**src/rtl/controlador_exploracao_if.sv**
```systemverilog
// Bundle between the exploration sequencer, navigation and the frontier-search datapath.
// The master side is the sequencer; the slave side is navigation plus datapath.
interface controlador_exploracao_if #(
    parameter int tamanhoDistancia = 8
);
    logic                        pedido;
    logic [tamanhoDistancia-1:0] posX;
    logic [tamanhoDistancia-1:0] posY;
    logic                        busca_finalizada;
    logic [tamanhoDistancia-1:0] buscaX;
    logic [tamanhoDistancia-1:0] buscaY;
    logic                        reset_busca;
    logic                        novo_dado;
    logic [3:0]                  enable_quadrantes;
    logic [tamanhoDistancia-1:0] posBuscaX;
    logic [tamanhoDistancia-1:0] posBuscaY;
    logic                        destino_valido;
    logic                        destino_pronto;
    logic [tamanhoDistancia-1:0] destinoX;
    logic [tamanhoDistancia-1:0] destinoY;
    logic                        sem_fronteira;
    logic                        erro_timeout;
    logic                        ocupado;
    logic [15:0]                 contador_buscas;

    modport master (
        input  pedido, posX, posY, busca_finalizada, buscaX, buscaY, destino_pronto,
        output reset_busca, novo_dado, enable_quadrantes, posBuscaX, posBuscaY,
               destino_valido, destinoX, destinoY, sem_fronteira, erro_timeout,
               ocupado, contador_buscas
    );

    modport slave (
        output pedido, posX, posY, busca_finalizada, buscaX, buscaY, destino_pronto,
        input  reset_busca, novo_dado, enable_quadrantes, posBuscaX, posBuscaY,
               destino_valido, destinoX, destinoY, sem_fronteira, erro_timeout,
               ocupado, contador_buscas
    );
endinterface

```
**src/rtl/controlador_exploracao.sv**
```systemverilog
// Sequencer for the quadrant frontier search: primary mask first, secondary mask on an empty
// result, then delivers a destination over valid/ready or reports no-frontier / timeout.
module controlador_exploracao #(
    parameter int         tamanhoDistancia   = 8,
    parameter int         TIMEOUT_CICLOS     = 4096,
    parameter logic [3:0] MASCARA_PRIMARIA   = 4'b1100,
    parameter logic [3:0] MASCARA_SECUNDARIA = 4'b0011
) (
    input logic                     clock,
    input logic                     reset,
    controlador_exploracao_if.master bus
);
    localparam int larguraTimeout = (TIMEOUT_CICLOS > 2) ? $clog2(TIMEOUT_CICLOS) : 1;
    localparam logic [larguraTimeout-1:0] limiteTimeout = larguraTimeout'(TIMEOUT_CICLOS - 1);

    typedef enum logic [2:0] {
        OCIOSO,
        LIMPAR,
        DISPARAR,
        AGUARDAR,
        AVALIAR,
        ENTREGAR,
        FIM
    } tipoEstado;

    tipoEstado                 estado;
    logic                      tentativa;
    logic [larguraTimeout-1:0] contadorTimeout;

    // An empty search leaves the datapath's answer sitting on the robot pose.
    logic semCandidato;
    assign semCandidato = (bus.buscaX == bus.posBuscaX) && (bus.buscaY == bus.posBuscaY);

    // NOTE: every register here, outputs included, is state and is written with <= only.
    always_ff @(posedge clock or posedge reset) begin
        if (reset) begin
            estado                <= OCIOSO;
            tentativa             <= 1'b0;
            contadorTimeout       <= '0;
            bus.reset_busca       <= 1'b0;
            bus.novo_dado         <= 1'b0;
            bus.enable_quadrantes <= 4'b0000;
            bus.posBuscaX         <= '0;
            bus.posBuscaY         <= '0;
            bus.destino_valido    <= 1'b0;
            bus.destinoX          <= '0;
            bus.destinoY          <= '0;
            bus.sem_fronteira     <= 1'b0;
            bus.erro_timeout      <= 1'b0;
            bus.ocupado           <= 1'b0;
            bus.contador_buscas   <= 16'h0000;
        end else begin
            // NOTE: pulse outputs default low so each state only raises what it owns.
            bus.reset_busca   <= 1'b0;
            bus.novo_dado     <= 1'b0;
            bus.sem_fronteira <= 1'b0;
            bus.erro_timeout  <= 1'b0;

            unique case (estado)
                OCIOSO: begin
                    if (bus.pedido) begin
                        bus.posBuscaX         <= bus.posX;
                        bus.posBuscaY         <= bus.posY;
                        bus.enable_quadrantes <= MASCARA_PRIMARIA;
                        tentativa             <= 1'b0;
                        bus.reset_busca       <= 1'b1;
                        bus.ocupado           <= 1'b1;
                        estado                <= LIMPAR;
                    end
                end
                LIMPAR: begin
                    contadorTimeout <= '0;
                    bus.novo_dado   <= 1'b1;
                    if (bus.contador_buscas != 16'hFFFF) begin
                        bus.contador_buscas <= bus.contador_buscas + 16'd1;
                    end
                    estado <= DISPARAR;
                end
                DISPARAR: begin
                    estado <= AGUARDAR;
                end
                AGUARDAR: begin
                    // Completion is checked first so it wins over a timeout in the same cycle.
                    if (bus.busca_finalizada) begin
                        estado <= AVALIAR;
                    end else if (contadorTimeout == limiteTimeout) begin
                        bus.erro_timeout      <= 1'b1;
                        bus.enable_quadrantes <= 4'b0000;
                        estado                <= FIM;
                    end else begin
                        contadorTimeout <= contadorTimeout + 1'b1;
                    end
                end
                AVALIAR: begin
                    if (!semCandidato) begin
                        bus.destinoX          <= bus.buscaX;
                        bus.destinoY          <= bus.buscaY;
                        bus.destino_valido    <= 1'b1;
                        bus.enable_quadrantes <= 4'b0000;
                        estado                <= ENTREGAR;
                    end else if (!tentativa) begin
                        tentativa             <= 1'b1;
                        bus.enable_quadrantes <= MASCARA_SECUNDARIA;
                        bus.reset_busca       <= 1'b1;
                        estado                <= LIMPAR;
                    end else begin
                        bus.sem_fronteira     <= 1'b1;
                        bus.enable_quadrantes <= 4'b0000;
                        estado                <= FIM;
                    end
                end
                ENTREGAR: begin
                    if (bus.destino_pronto) begin
                        bus.destino_valido <= 1'b0;
                        bus.ocupado        <= 1'b0;
                        estado             <= OCIOSO;
                    end
                end
                FIM: begin
                    bus.ocupado <= 1'b0;
                    estado      <= OCIOSO;
                end
                default: begin
                    estado <= OCIOSO;
                end
            endcase
        end
    end
endmodule

```
**src/flat_wrapper.sv**
```systemverilog
// flat-port wrapper written by rule: the top's interface ports become plain ports
module controlador_exploracao_flat 
#(
    parameter int         tamanhoDistancia   = 8,
    parameter int         TIMEOUT_CICLOS     = 4096,
    parameter logic [3:0] MASCARA_PRIMARIA   = 4'b1100,
    parameter logic [3:0] MASCARA_SECUNDARIA = 4'b0011
)
  (clock, reset, bus_pedido, bus_posX, bus_posY, bus_busca_finalizada, bus_buscaX, bus_buscaY, bus_destino_pronto, bus_reset_busca, bus_novo_dado, bus_enable_quadrantes, bus_posBuscaX, bus_posBuscaY, bus_destino_valido, bus_destinoX, bus_destinoY, bus_sem_fronteira, bus_erro_timeout, bus_ocupado, bus_contador_buscas);
  controlador_exploracao_if #(.tamanhoDistancia(tamanhoDistancia)) bus_i ();
  input logic clock;
  input logic reset;
  input wire logic [$bits(bus_i.pedido)-1:0] bus_pedido;
  input wire logic [$bits(bus_i.posX)-1:0] bus_posX;
  input wire logic [$bits(bus_i.posY)-1:0] bus_posY;
  input wire logic [$bits(bus_i.busca_finalizada)-1:0] bus_busca_finalizada;
  input wire logic [$bits(bus_i.buscaX)-1:0] bus_buscaX;
  input wire logic [$bits(bus_i.buscaY)-1:0] bus_buscaY;
  input wire logic [$bits(bus_i.destino_pronto)-1:0] bus_destino_pronto;
  output wire logic [$bits(bus_i.reset_busca)-1:0] bus_reset_busca;
  output wire logic [$bits(bus_i.novo_dado)-1:0] bus_novo_dado;
  output wire logic [$bits(bus_i.enable_quadrantes)-1:0] bus_enable_quadrantes;
  output wire logic [$bits(bus_i.posBuscaX)-1:0] bus_posBuscaX;
  output wire logic [$bits(bus_i.posBuscaY)-1:0] bus_posBuscaY;
  output wire logic [$bits(bus_i.destino_valido)-1:0] bus_destino_valido;
  output wire logic [$bits(bus_i.destinoX)-1:0] bus_destinoX;
  output wire logic [$bits(bus_i.destinoY)-1:0] bus_destinoY;
  output wire logic [$bits(bus_i.sem_fronteira)-1:0] bus_sem_fronteira;
  output wire logic [$bits(bus_i.erro_timeout)-1:0] bus_erro_timeout;
  output wire logic [$bits(bus_i.ocupado)-1:0] bus_ocupado;
  output wire logic [$bits(bus_i.contador_buscas)-1:0] bus_contador_buscas;
  assign bus_i.pedido = bus_pedido;
  assign bus_i.posX = bus_posX;
  assign bus_i.posY = bus_posY;
  assign bus_i.busca_finalizada = bus_busca_finalizada;
  assign bus_i.buscaX = bus_buscaX;
  assign bus_i.buscaY = bus_buscaY;
  assign bus_i.destino_pronto = bus_destino_pronto;
  assign bus_reset_busca = bus_i.reset_busca;
  assign bus_novo_dado = bus_i.novo_dado;
  assign bus_enable_quadrantes = bus_i.enable_quadrantes;
  assign bus_posBuscaX = bus_i.posBuscaX;
  assign bus_posBuscaY = bus_i.posBuscaY;
  assign bus_destino_valido = bus_i.destino_valido;
  assign bus_destinoX = bus_i.destinoX;
  assign bus_destinoY = bus_i.destinoY;
  assign bus_sem_fronteira = bus_i.sem_fronteira;
  assign bus_erro_timeout = bus_i.erro_timeout;
  assign bus_ocupado = bus_i.ocupado;
  assign bus_contador_buscas = bus_i.contador_buscas;
  controlador_exploracao #(.tamanhoDistancia(tamanhoDistancia), .TIMEOUT_CICLOS(TIMEOUT_CICLOS), .MASCARA_PRIMARIA(MASCARA_PRIMARIA), .MASCARA_SECUNDARIA(MASCARA_SECUNDARIA)) u_core (.clock(clock), .reset(reset), .bus(bus_i));
endmodule
```
**config.mk**
```make
export PLATFORM = asap7
export DESIGN_NAME = controlador_exploracao_flat
export DESIGN_NICKNAME = d
export VERILOG_FILES = /design/src/rtl/controlador_exploracao_if.sv /design/src/rtl/controlador_exploracao.sv /design/src/flat_wrapper.sv
export SDC_FILE = /design/constraint.sdc
export NUM_CORES = 1
export LEC_CHECK = 0
export BUFFER_PORTS_ARGS = -buffer_cell BUFx2_ASAP7_75t_R
export CAP_MARGIN = 20
export CORE_UTILIZATION = 45
export CORNER = TC
export CTS_BUF_LIST = BUFx2_ASAP7_75t_R BUFx4_ASAP7_75t_R BUFx8_ASAP7_75t_R
export DETAILED_ROUTE_END_ITERATION = 16
export PLACE_DENSITY = 0.79
export SLEW_MARGIN = 20
export SYNTH_ARGS = -nofsm -noshare
export SYNTH_HDL_FRONTEND = slang
export SYNTH_SLANG_ARGS = --single-unit
export TNS_END_PERCENT = 30
```
**constraint.sdc**
```tcl
# times in ps, capacitances in fF
create_clock -name clock -period 380 [get_ports clock]
set_input_delay 19 -clock clock [delete_from_list [all_inputs] [get_ports clock]]
set_output_delay 19 -clock clock [all_outputs]
set_load 2 [all_outputs]
```
==> results of run 1 <==
[registers in the layout, summed over array words and instances (netlist names)]
name / count
u_core.contadorTimeout: 12
u_core.bus.destinoY: 8
u_core.bus.sem_fronteira: 1
u_core.bus.destino_valido: 1
u_core.bus.contador_buscas: 16
u_core.bus.destinoX: 8
u_core.bus.posBuscaX: 8
u_core.bus.posBuscaY: 8
u_core.bus.novo_dado: 1
u_core.estado: 3
u_core.bus.reset_busca: 1
u_core.bus.ocupado: 1
u_core.bus.erro_timeout: 1
u_core.bus.enable_quadrantes: 2
u_core.tentativa: 1
[layer usage]
| layer | wire length [µm] | vias to the layer above | global-route usage, % |
|---|---|---|---|
| M7 | 0 | - | 0 |
| M6 | 0 | 0 | 0 |
| M5 | 72 | 0 | 4.22 |
| M4 | 107 | 74 | 2.98 |
| M3 | 606 | 287 | 17.6 |
| M2 | 413 | 2362 | 17.5 |
| M1 | - | 1643 | - |
[path summary, 6_finish.rpt]
kind | start | endpoint | cells after the start
max | u_core.bus.contador_buscas[2] | u_core.bus.contador_buscas[12] | 5
min | bus_posX[5] | u_core.bus.posBuscaX[5] | 4
max reg2reg | u_core.bus.contador_buscas[2] | u_core.bus.contador_buscas[12] | 5
min reg2reg | u_core.bus.destino_valido | u_core.bus.destino_valido | 1
max in group asynchronous | reset | u_core.bus.enable_quadrantes[2] | 3
min in group asynchronous | reset | u_core.bus.contador_buscas[2] | 3
[area by class of cell]
type	instances	area, µm²
Clock buffer	12	1.34
Clock inverter	3	0.204
Fill cell	603	49.8
Inverter	78	3.44
Multi-Input combinational cell	217	24.5
Sequential cell	72	27.3
Tap cell	82	2.39
Tie cell	72	3.15
Timing Repair Buffer	156	11.6
[cells by family (layout without fill, tap and decap cells)]
group           Yosys count  in the layout
simple gates             98             98
other cells               1             72
xor+xnor                 26             26
flops                    72             72
compound gates           93             93
buf+inv                  96            249
[synthesized netlist by cell type (all sizes together), types with 10 or more instances]
library cell / n
INV: 78
XOR2: 16
AO21: 16
OAI21: 13
OR3: 17
OA21: 20
AOI21: 21
AOI211: 17
DFFASRHQN: 72
BUF: 18
OR2: 19
NAND2: 13
XNOR2: 10
OR4: 10
[critical path, cell delays in order, from the launching register on]
cell and delay [ps]:
DFFASRHQNx1 71, OR5x1 62, OR4x1 64, OAI21x1 61, OR5x1 45, XNOR2x2 24
[where the power goes]
part,internal [W],switching [W]
Sequential,0.000301,0.0000611
Clock,0.0000651,0.0000757
Combinational,0.000230,0.000252
Total,0.000596,0.000389
[metrics by stage]
stage	setup slack [ps]	utilization [%]	hold slack [ps]	cells
2_1_floorplan	63.0	-	26.5	457
3_3_place_gp	45.2	55.5	47.7	626
3_5_place_dp	38.8	55.5	47.5	626
4_1_cts	35.5	59.7	1.18	691
5_1_grt	25.2	59.7	3.23	692
6_report	33.9	59.7	7.41	692
[timing repair]
action	CTS	global route
hold endpoints to repair	35	1
hold buffers	50	1
gates resized for setup	0	0
==> metrics.cfg, run 1 <==
[placed_design]
dpl.hpwl_um = 865
dpl_cell_area_um2 = 68.7
gp_congestion = 0.552
io_buffers = 94

[layout]
layout_commonest_cell = BUFx2
antenna_cells = 0
final_nets = 643
layout_common_cells = 146 x BUFx2, 76 x INVx1, 72 x DFFASRHQNx1, 72 x TIEHIx1, 21 x AOI21x1
syn_to_final_growth_pct = 30.6
final_area_um2 = 73.9
layout-drive-gt1-share_pct = 40.2

[clock_tree]
clk_latency_ps = 64
clkSlewWorstSetupHoldPaths_ps = 23
cts_max_level = 3
cts_setup_buffers = 0
cts_buffers = 9
clock_path_buffers = 2
cts_sinks = 72
cts_tree = built
cts-root-buf = BUFx4

[synthesis]
yosysWarnings = 1
synth_compound_area_share_pct = 19.8
yosys.area_share.simple_pct = 16.2
synth_comb_area_leader = compound AO/OA/AOI/OAI gates
synth_xor_area_share_pct = 7.37
synth.avg_cell_area_um2 = 0.147
ys_ff_latch = 72
yosysTopAreaCellShare_pct = 48.2
synthAdderAreaFrac_pct = 0
ys_types = 29
async_flop_share_pct = 100
synth_area_leader_cell = DFFASRHQNx1
synthTopCellsByArea = DFFASRHQNx1 48%, INVx1 5.9%, AOI211x1 5.3%, XOR2x2 4.5%, AOI21x1 4.3%
yosysSeqAreaShare_pct = 48.2
synth_cells = 386
syn_area_um2 = 56.6
synth_flop_cell = DFFASRHQNx1

[sta]
setup_viol = 0
skew_ps = 4.29
rsz0062_at_grt = no
min_period_ps = 346
maxSlewHeadroom_pct = 33.0
timing.fmax_mhz = 2890
period_share_pct = 91.1
tns_ps = 0
finalHoldViolCount = 0
worstMarginPinSlew_ps = 214
drv_slew = 0

[detailed_routing]
vias_per_cell = 6.31
drtIter0Drc = 101
drc_errors = 0
wire_per_inst_um = 1.73
antenna_left = 0
drt-total-wl_mm = 1.20
first_pass_iters = 4
vias = 4366

[critical_path]
critPathKind = reg2reg
reg2reg_slack_ps = 34
end_kind = flip-flop
crit_arrival_ps = 393
critPathLaunchType = flip-flop
required_ps = 427
cp_max_fo = 13

[job]
maxCapViolCount = 0

[die]
dieWidth_um = 13.2
die_height_um = 13.2
rows = 41
core_area_um2 = 124
dieArea_um2 = 175
initial_core_util_pct = 45.8
pin_count = 95

[hold_path]
hold_path_class = in2reg

[grt]
grt_usage_pct = 8.57
grt_remaining_overflow = 0
grt_pass1_wl_mm = 1.96
grt_max_degree = 73
grt_pass1_vias = 4241

[pwr]
peakVddDrop_v = 0.00837
cellPowerDensity_nw_per_um2 = 13300
power_w = 0.000985
leakagePower_nw = 50.9

[run_status]
outcome = complete, no violations

No activity file was read; power rests on OpenSTA's default activity.
==> run 2: changes to the inputs <==
==> constraint.sdc (replaced) <==
# times in ps, capacitances in fF
create_clock -name clock -period 400 [get_ports clock]
set_input_delay 20 -clock clock [delete_from_list [all_inputs] [get_ports clock]]
set_output_delay 20 -clock clock [all_outputs]
set_load 2 [all_outputs]
==> metrics.cfg, run 2 (synthesis results as in run 1) <==
[run_status]
outcome = complete, no violations

[detailed_routing]
vias_per_cell = 6.29  ; -0.27%
wl_m2_um = 412  ; -0.24%
routed.top_layer = M5
drc_errors = 0  ; unchanged
drtIter0Drc = 100  ; -0.99%
wire_per_inst_um = 1.71  ; -1.0%
vias = 4348  ; -0.41%
first_pass_iters = 3  ; -1
antenna_left = 0  ; unchanged
m4_length_um = 108  ; +0.93%
wl_m3_um = 588  ; -3.0%
drt-total-wl_mm = 1.19  ; -1.2%

[layout]
layout_common_cells = 146 x BUFx2, 76 x INVx1, 72 x DFFASRHQNx1, 72 x TIEHIx1, 21 x AOI21x1
top_regs = u_core.bus.contador_buscas: 16 flops, u_core.contadorTimeout: 12 flops
syn_to_final_growth_pct = 29.9
fill_cells = 625  ; +3.6%
regMostFlops = u_core.bus.contador_buscas
layout-drive-gt1-share_pct = 40.1  ; -0.098 points
largest_reg_flops = 16  ; unchanged
fin_cells = 691  ; -0.14%
layout_commonest_cell = BUFx2
final_nets = 641  ; -0.31%
antenna_cells = 0  ; unchanged

[clock_tree]
cts_buffers = 9  ; unchanged
cts_tree = built
clk_latency_ps = 64  ; about the same
clock_path_buffers = 2  ; unchanged
cts_max_level = 3  ; unchanged
cts_sinks = 72  ; unchanged
clkSlewWorstSetupHoldPaths_ps = 25  ; +2 ps
cts_setup_buffers = 0  ; unchanged
cts-root-buf = BUFx4

[pwr]
p_sw_share_pct = 40.5  ; +1.0 points
clkPwrFrac_pct = 13.4  ; -0.9 points
p_switching_w = 0.000373  ; -4.0%
power.internal_w = 0.000548  ; -8.1%
peakVddDrop_v = 0.00836  ; -0.19%
leakagePower_nw = 50.3  ; -1.2%
seqPwrFrac_pct = 37.9  ; +1.1 points
cellPowerDensity_nw_per_um2 = 12500  ; -6.0%
combinationalPowerShare_pct = 48.7  ; -0.3 points

[die]
initial_core_util_pct = 45.8  ; unchanged
dieArea_um2 = 175  ; unchanged
dieWidth_um = 13.2  ; unchanged
core_area_um2 = 124  ; unchanged
pin_count = 95  ; unchanged
rows = 41  ; unchanged
die_height_um = 13.2  ; unchanged

[sta]
period_share_pct = 89.3  ; -1.8 points
rsz0062_at_grt = no
timing.fmax_mhz = 2800  ; -3.1%
min_period_ps = 357  ; +11.2 ps
drv_slew = 0  ; unchanged
worstMarginPinSlew_ps = 231  ; +16.8 ps
tns_ps = 0  ; unchanged
maxSlewHeadroom_pct = 27.7  ; -5.3 points
finalHoldViolCount = 0  ; unchanged
skew_ps = 4.91  ; +0.616 ps
setup_viol = 0  ; unchanged

[hold_path]
hold_depth = 4  ; unchanged
min_to = u_core.bus.posBuscaX[3]
hold_path_class = in2reg
min-delay-start = bus_posX[3]

[placed_design]
dpl.cell_count = 624  ; -0.32%
gp_congestion = 0.533  ; -3.5%
dpl.hpwl_um = 866  ; +0.17%
io_buffers = 94  ; unchanged

[critical_path]
cp_max_fo = 13  ; unchanged
reg2reg_slack_ps = 43  ; +9 ps
r2r_cells = 5  ; unchanged
crit_arrival_ps = 404  ; +12 ps
end_kind = flip-flop
r2r-start = u_core.bus.contador_buscas[0]
critPathKind = reg2reg
critPathLaunchType = flip-flop
required_ps = 447  ; +20 ps
worstReg2RegEnd = u_core.bus.contador_buscas[4]

[grt]
grt_pass1_wl_mm = 1.92  ; -2.0%
grt_remaining_overflow = 0  ; unchanged
grt_max_degree = 73  ; unchanged
grt_pass1_vias = 4150  ; -2.1%
grt_usage_pct = 8.44  ; -0.13 points

[job]
maxCapViolCount = 0  ; unchanged

## run 2: cell types whose count changed in the layout (fill, tap and decap cells not counted)
cell    change
BUFx3       -1
BUFx6f      -1
BUFx8       -2
INVx2       +1
INVx3       +1
INVx4       +1
## run 2: power by group through the flow
stage                     logic [W]  clock network [W]  registers, W
final                      0.000449           0.000124      0.000349
after global routing       0.000471           0.000133      0.000354
after CTS                  0.000449           0.000127      0.000349
after detailed placement   0.000439                  0      0.000354
after global placement     0.000433                  0      0.000352
after floorplan            0.000339                  0      0.000341
## run 2: worst max-delay path by stage
stage,slack (ps),from,to
after global routing,31,u_core.bus.contador_buscas[0],u_core.bus.contador_buscas[4]
after floorplan,83,u_core.bus.contador_buscas[1],u_core.bus.contador_buscas[14]
after detailed placement,49,u_core.bus.contador_buscas[1],u_core.bus.contador_buscas[12]
after global placement,56,u_core.bus.contador_buscas[1],u_core.bus.contador_buscas[4]
after CTS,45,u_core.bus.contador_buscas[1],u_core.bus.contador_buscas[12]
final,43,u_core.bus.contador_buscas[0],u_core.bus.contador_buscas[4]
## run 2: worst max-delay path, cell delays in order, from the launching register on
cell and delay (ps):
DFFASRHQNx1 82, OR5x1 61, OR4x1 64, OAI21x1 61, OR5x1 44, XNOR2x2 24
## run 2: through the flow
step           hold WS (ps)  worst slack, ps  instance area, µm²  utilization [%]  total power [W]
5_1_grt                3.67             31.1                73.6             59.4         0.000959
3_3_place_gp           48.8             55.7                68.4             55.3         0.000786
2_1_floorplan          27.5             83.0                59.7                -         0.000680
4_1_cts                6.54             45.1                73.6             59.4         0.000924
3_5_place_dp           48.7             48.7                68.4             55.3         0.000793
6_report               9.31             42.7                73.6             59.4         0.000922
## run 2: layer usage
layer / vias up / track usage, %
M7: - / 0
M6: 0 / 0
M5: 0 / 4.50
M4: 82 / 2.85
M3: 298 / 16.6
M2: 2328 / 17.9
M1: 1640 / -
## run 2: final cells by class
cell class	instances	area (µm²)	area share, %
repair buffers	154	11.4	15.4
multi-input cells	217	24.5	33.3
well taps	82	2.39	3.25
tie cells	72	3.15	4.28
clock inverters	6	0.423	0.575
flip-flops and latches	72	27.3	37.1
inverters	78	3.44	4.68
clock buffers	10	0.991	1.35
## run 2: timing repair
action / in CTS / in global routing
resized for setup: 0 / 0
hold endpoints to repair: 35 / 0
hold buffers: 51 / 0
==> run 3: changes to the inputs <==
--- a/config.mk
+++ b/config.mk
@@ -12,6 +12,8 @@
 export CTS_BUF_LIST = BUFx2_ASAP7_75t_R BUFx4_ASAP7_75t_R BUFx8_ASAP7_75t_R
 export DETAILED_ROUTE_END_ITERATION = 16
 export PLACE_DENSITY = 0.79
+export RECOVER_POWER = 50
+export SKIP_CTS_REPAIR_TIMING = 1
 export SLEW_MARGIN = 20
 export SYNTH_ARGS = -nofsm -noshare
 export SYNTH_HDL_FRONTEND = slang
==> metrics.cfg, run 3 (synthesis results as in run 1) <==
[layout]
top_regs = u_core.bus.contador_buscas: 16 flops, u_core.contadorTimeout: 12 flops
final_area_um2 = 73.5  ; -0.14%
post-route-util_pct = 59.4  ; -0.083 points
syn_to_final_growth_pct = 29.7
final_nets = 640  ; -0.16%
layout-drive-gt1-share_pct = 39.8  ; -0.26 points
layout_commonest_cell = BUFx2
layout_common_cells = 146 x BUFx2, 77 x INVx1, 72 x DFFASRHQNx1, 72 x TIEHIx1, 21 x AOI21x1
regMostFlops = u_core.bus.contador_buscas
largest_reg_flops = 16  ; unchanged
antenna_cells = 0  ; unchanged

[detailed_routing]
drc_errors = 0  ; unchanged
drtIter0Drc = 110  ; +10%
vias_per_cell = 6.38  ; +1.4%
wire_per_inst_um = 1.72  ; +0.57%
first_pass_iters = 4  ; +1
m4_length_um = 114  ; +5.6%
drt-total-wl_mm = 1.19  ; +0.42%
wl_m3_um = 587  ; -0.17%
vias = 4402  ; +1.2%
wl_m2_um = 408  ; -0.97%
antenna_left = 0  ; unchanged

[pwr]
leakagePower_nw = 50.1  ; -0.25%
cellPowerDensity_nw_per_um2 = 12500  ; +0.11%
peakVddDrop_v = 0.00838  ; +0.24%

[clock_tree]
cts_buffers = 9  ; unchanged
clock_path_buffers = 2  ; unchanged
cts_sinks = 72  ; unchanged
cts-root-buf = BUFx4
clkSlewWorstSetupHoldPaths_ps = 25  ; about the same
cts_max_level = 3  ; unchanged
cts_tree = built
clk_latency_ps = 64  ; about the same

[die]
die_height_um = 13.2  ; unchanged
pin_count = 95  ; unchanged
dieWidth_um = 13.2  ; unchanged
core_area_um2 = 124  ; unchanged
initial_core_util_pct = 45.8  ; unchanged
rows = 41  ; unchanged
dieArea_um2 = 175  ; unchanged

[sta]
timing.fmax_mhz = 2800  ; about the same
fin_ws_ps = 43.0  ; +0.352 ps
min_period_ps = 357  ; -0.352 ps
tns_ps = 0  ; unchanged
period_share_pct = 89.2  ; about the same
worstMarginPinSlew_ps = 312  ; +80.9 ps
maxSlewHeadroom_pct = 2.45  ; -25 points
finalHoldViolCount = 0  ; unchanged
timing.hold.ws_ps = 2.48  ; -6.84 ps
rsz0062_at_grt = no
drv_slew = 0  ; unchanged
setup_viol = 0  ; unchanged
skew_ps = 4.98  ; +0.0681 ps

[grt]
grt_max_degree = 73  ; unchanged
grt_pass1_wl_mm = 1.80  ; -5.8%
grt_pass1_vias = 3869  ; -6.8%
grt_usage_pct = 7.98  ; -0.46 points
grt_remaining_overflow = 0  ; unchanged

[placed_design]
gp_congestion = 0.533  ; unchanged
dpl.hpwl_um = 866  ; unchanged
place_ws_ps = 48.7  ; unchanged
dpl_cell_area_um2 = 68.4  ; unchanged
io_buffers = 94  ; unchanged

[critical_path]
critPathKind = reg2reg
worstReg2RegEnd = u_core.bus.contador_buscas[4]
crit_arrival_ps = 404  ; about the same
cp_max_fo = 13  ; unchanged
end_kind = flip-flop
required_ps = 447  ; about the same
critPathLaunchType = flip-flop
reg2reg_slack_ps = 43  ; about the same
r2r_cells = 5  ; unchanged
r2r-start = u_core.bus.contador_buscas[0]

[hold_path]
min-delay-start = bus_busca_finalizada
hold_depth = 4  ; unchanged
hold_path_class = in2reg
min_to = u_core.contadorTimeout[9]

[run_status]
outcome = complete, no violations

[job]
maxCapViolCount = 0  ; unchanged

## run 3: changes by cell type in the layout (fill, tap and decap cells not counted), sizes merged
cell / previous run / this run
BUF: 164 / 163
## run 3: metal layers
layer | part of all wire, % | up-vias | GRT usage [%]
M1 | - | 1638 | -
M6 | 0 | 0 | 0
M2 | 34 | 2372 | 17.1
M7 | 0 | - | 0
M5 | 6.6 | 0 | 4.38
M3 | 49 | 308 | 15.2
M4 | 9.6 | 84 | 3.01
## run 3: where the power goes
part	switching [W]	leakage, nW	internal (W)
clock	0.0000764	1.58	0.0000481
sequential	0.0000625	12.1	0.000286
combinational	0.000234	36.5	0.000214
## run 3: how the worst max path moves through the flow
stage	from	to	slack [ps]	cells after the start
5_1_grt	u_core.bus.contador_buscas[0]	u_core.bus.contador_buscas[4]	31	5
3_5_place_dp	u_core.bus.contador_buscas[1]	u_core.bus.contador_buscas[12]	49	5
3_3_place_gp	u_core.bus.contador_buscas[1]	u_core.bus.contador_buscas[4]	56	5
2_1_floorplan	u_core.bus.contador_buscas[1]	u_core.bus.contador_buscas[14]	83	6
6_report	u_core.bus.contador_buscas[0]	u_core.bus.contador_buscas[4]	43	5
4_1_cts	u_core.bus.contador_buscas[1]	u_core.bus.contador_buscas[12]	45	5
## run 3: final cells by class
class / count / area (µm²)
tap: 82 / 2.39
clock buffer: 10 / 0.991
fill: 615 / 50.3
multi-input combinational: 217 / 24.5
tie: 72 / 3.15
inverter: 78 / 3.43
sequential: 72 / 27.3
clock inverter: 6 / 0.423
timing repair buffer: 153 / 11.3
## run 3: stage by stage
stage,instances,total power (W)
after floorplan,457,0.000680
after global placement,624,0.000786
after detailed placement,624,0.000793
after CTS,640,0.000916
after global routing,690,0.000959
final,690,0.000921
## run 3: worst max-delay path: stages (launching register included)
cell and delay (ps):
DFFASRHQNx1 82, OR5x1 61, OR4x1 64, OAI21x1 61, OR5x1 44, XNOR2x2 24
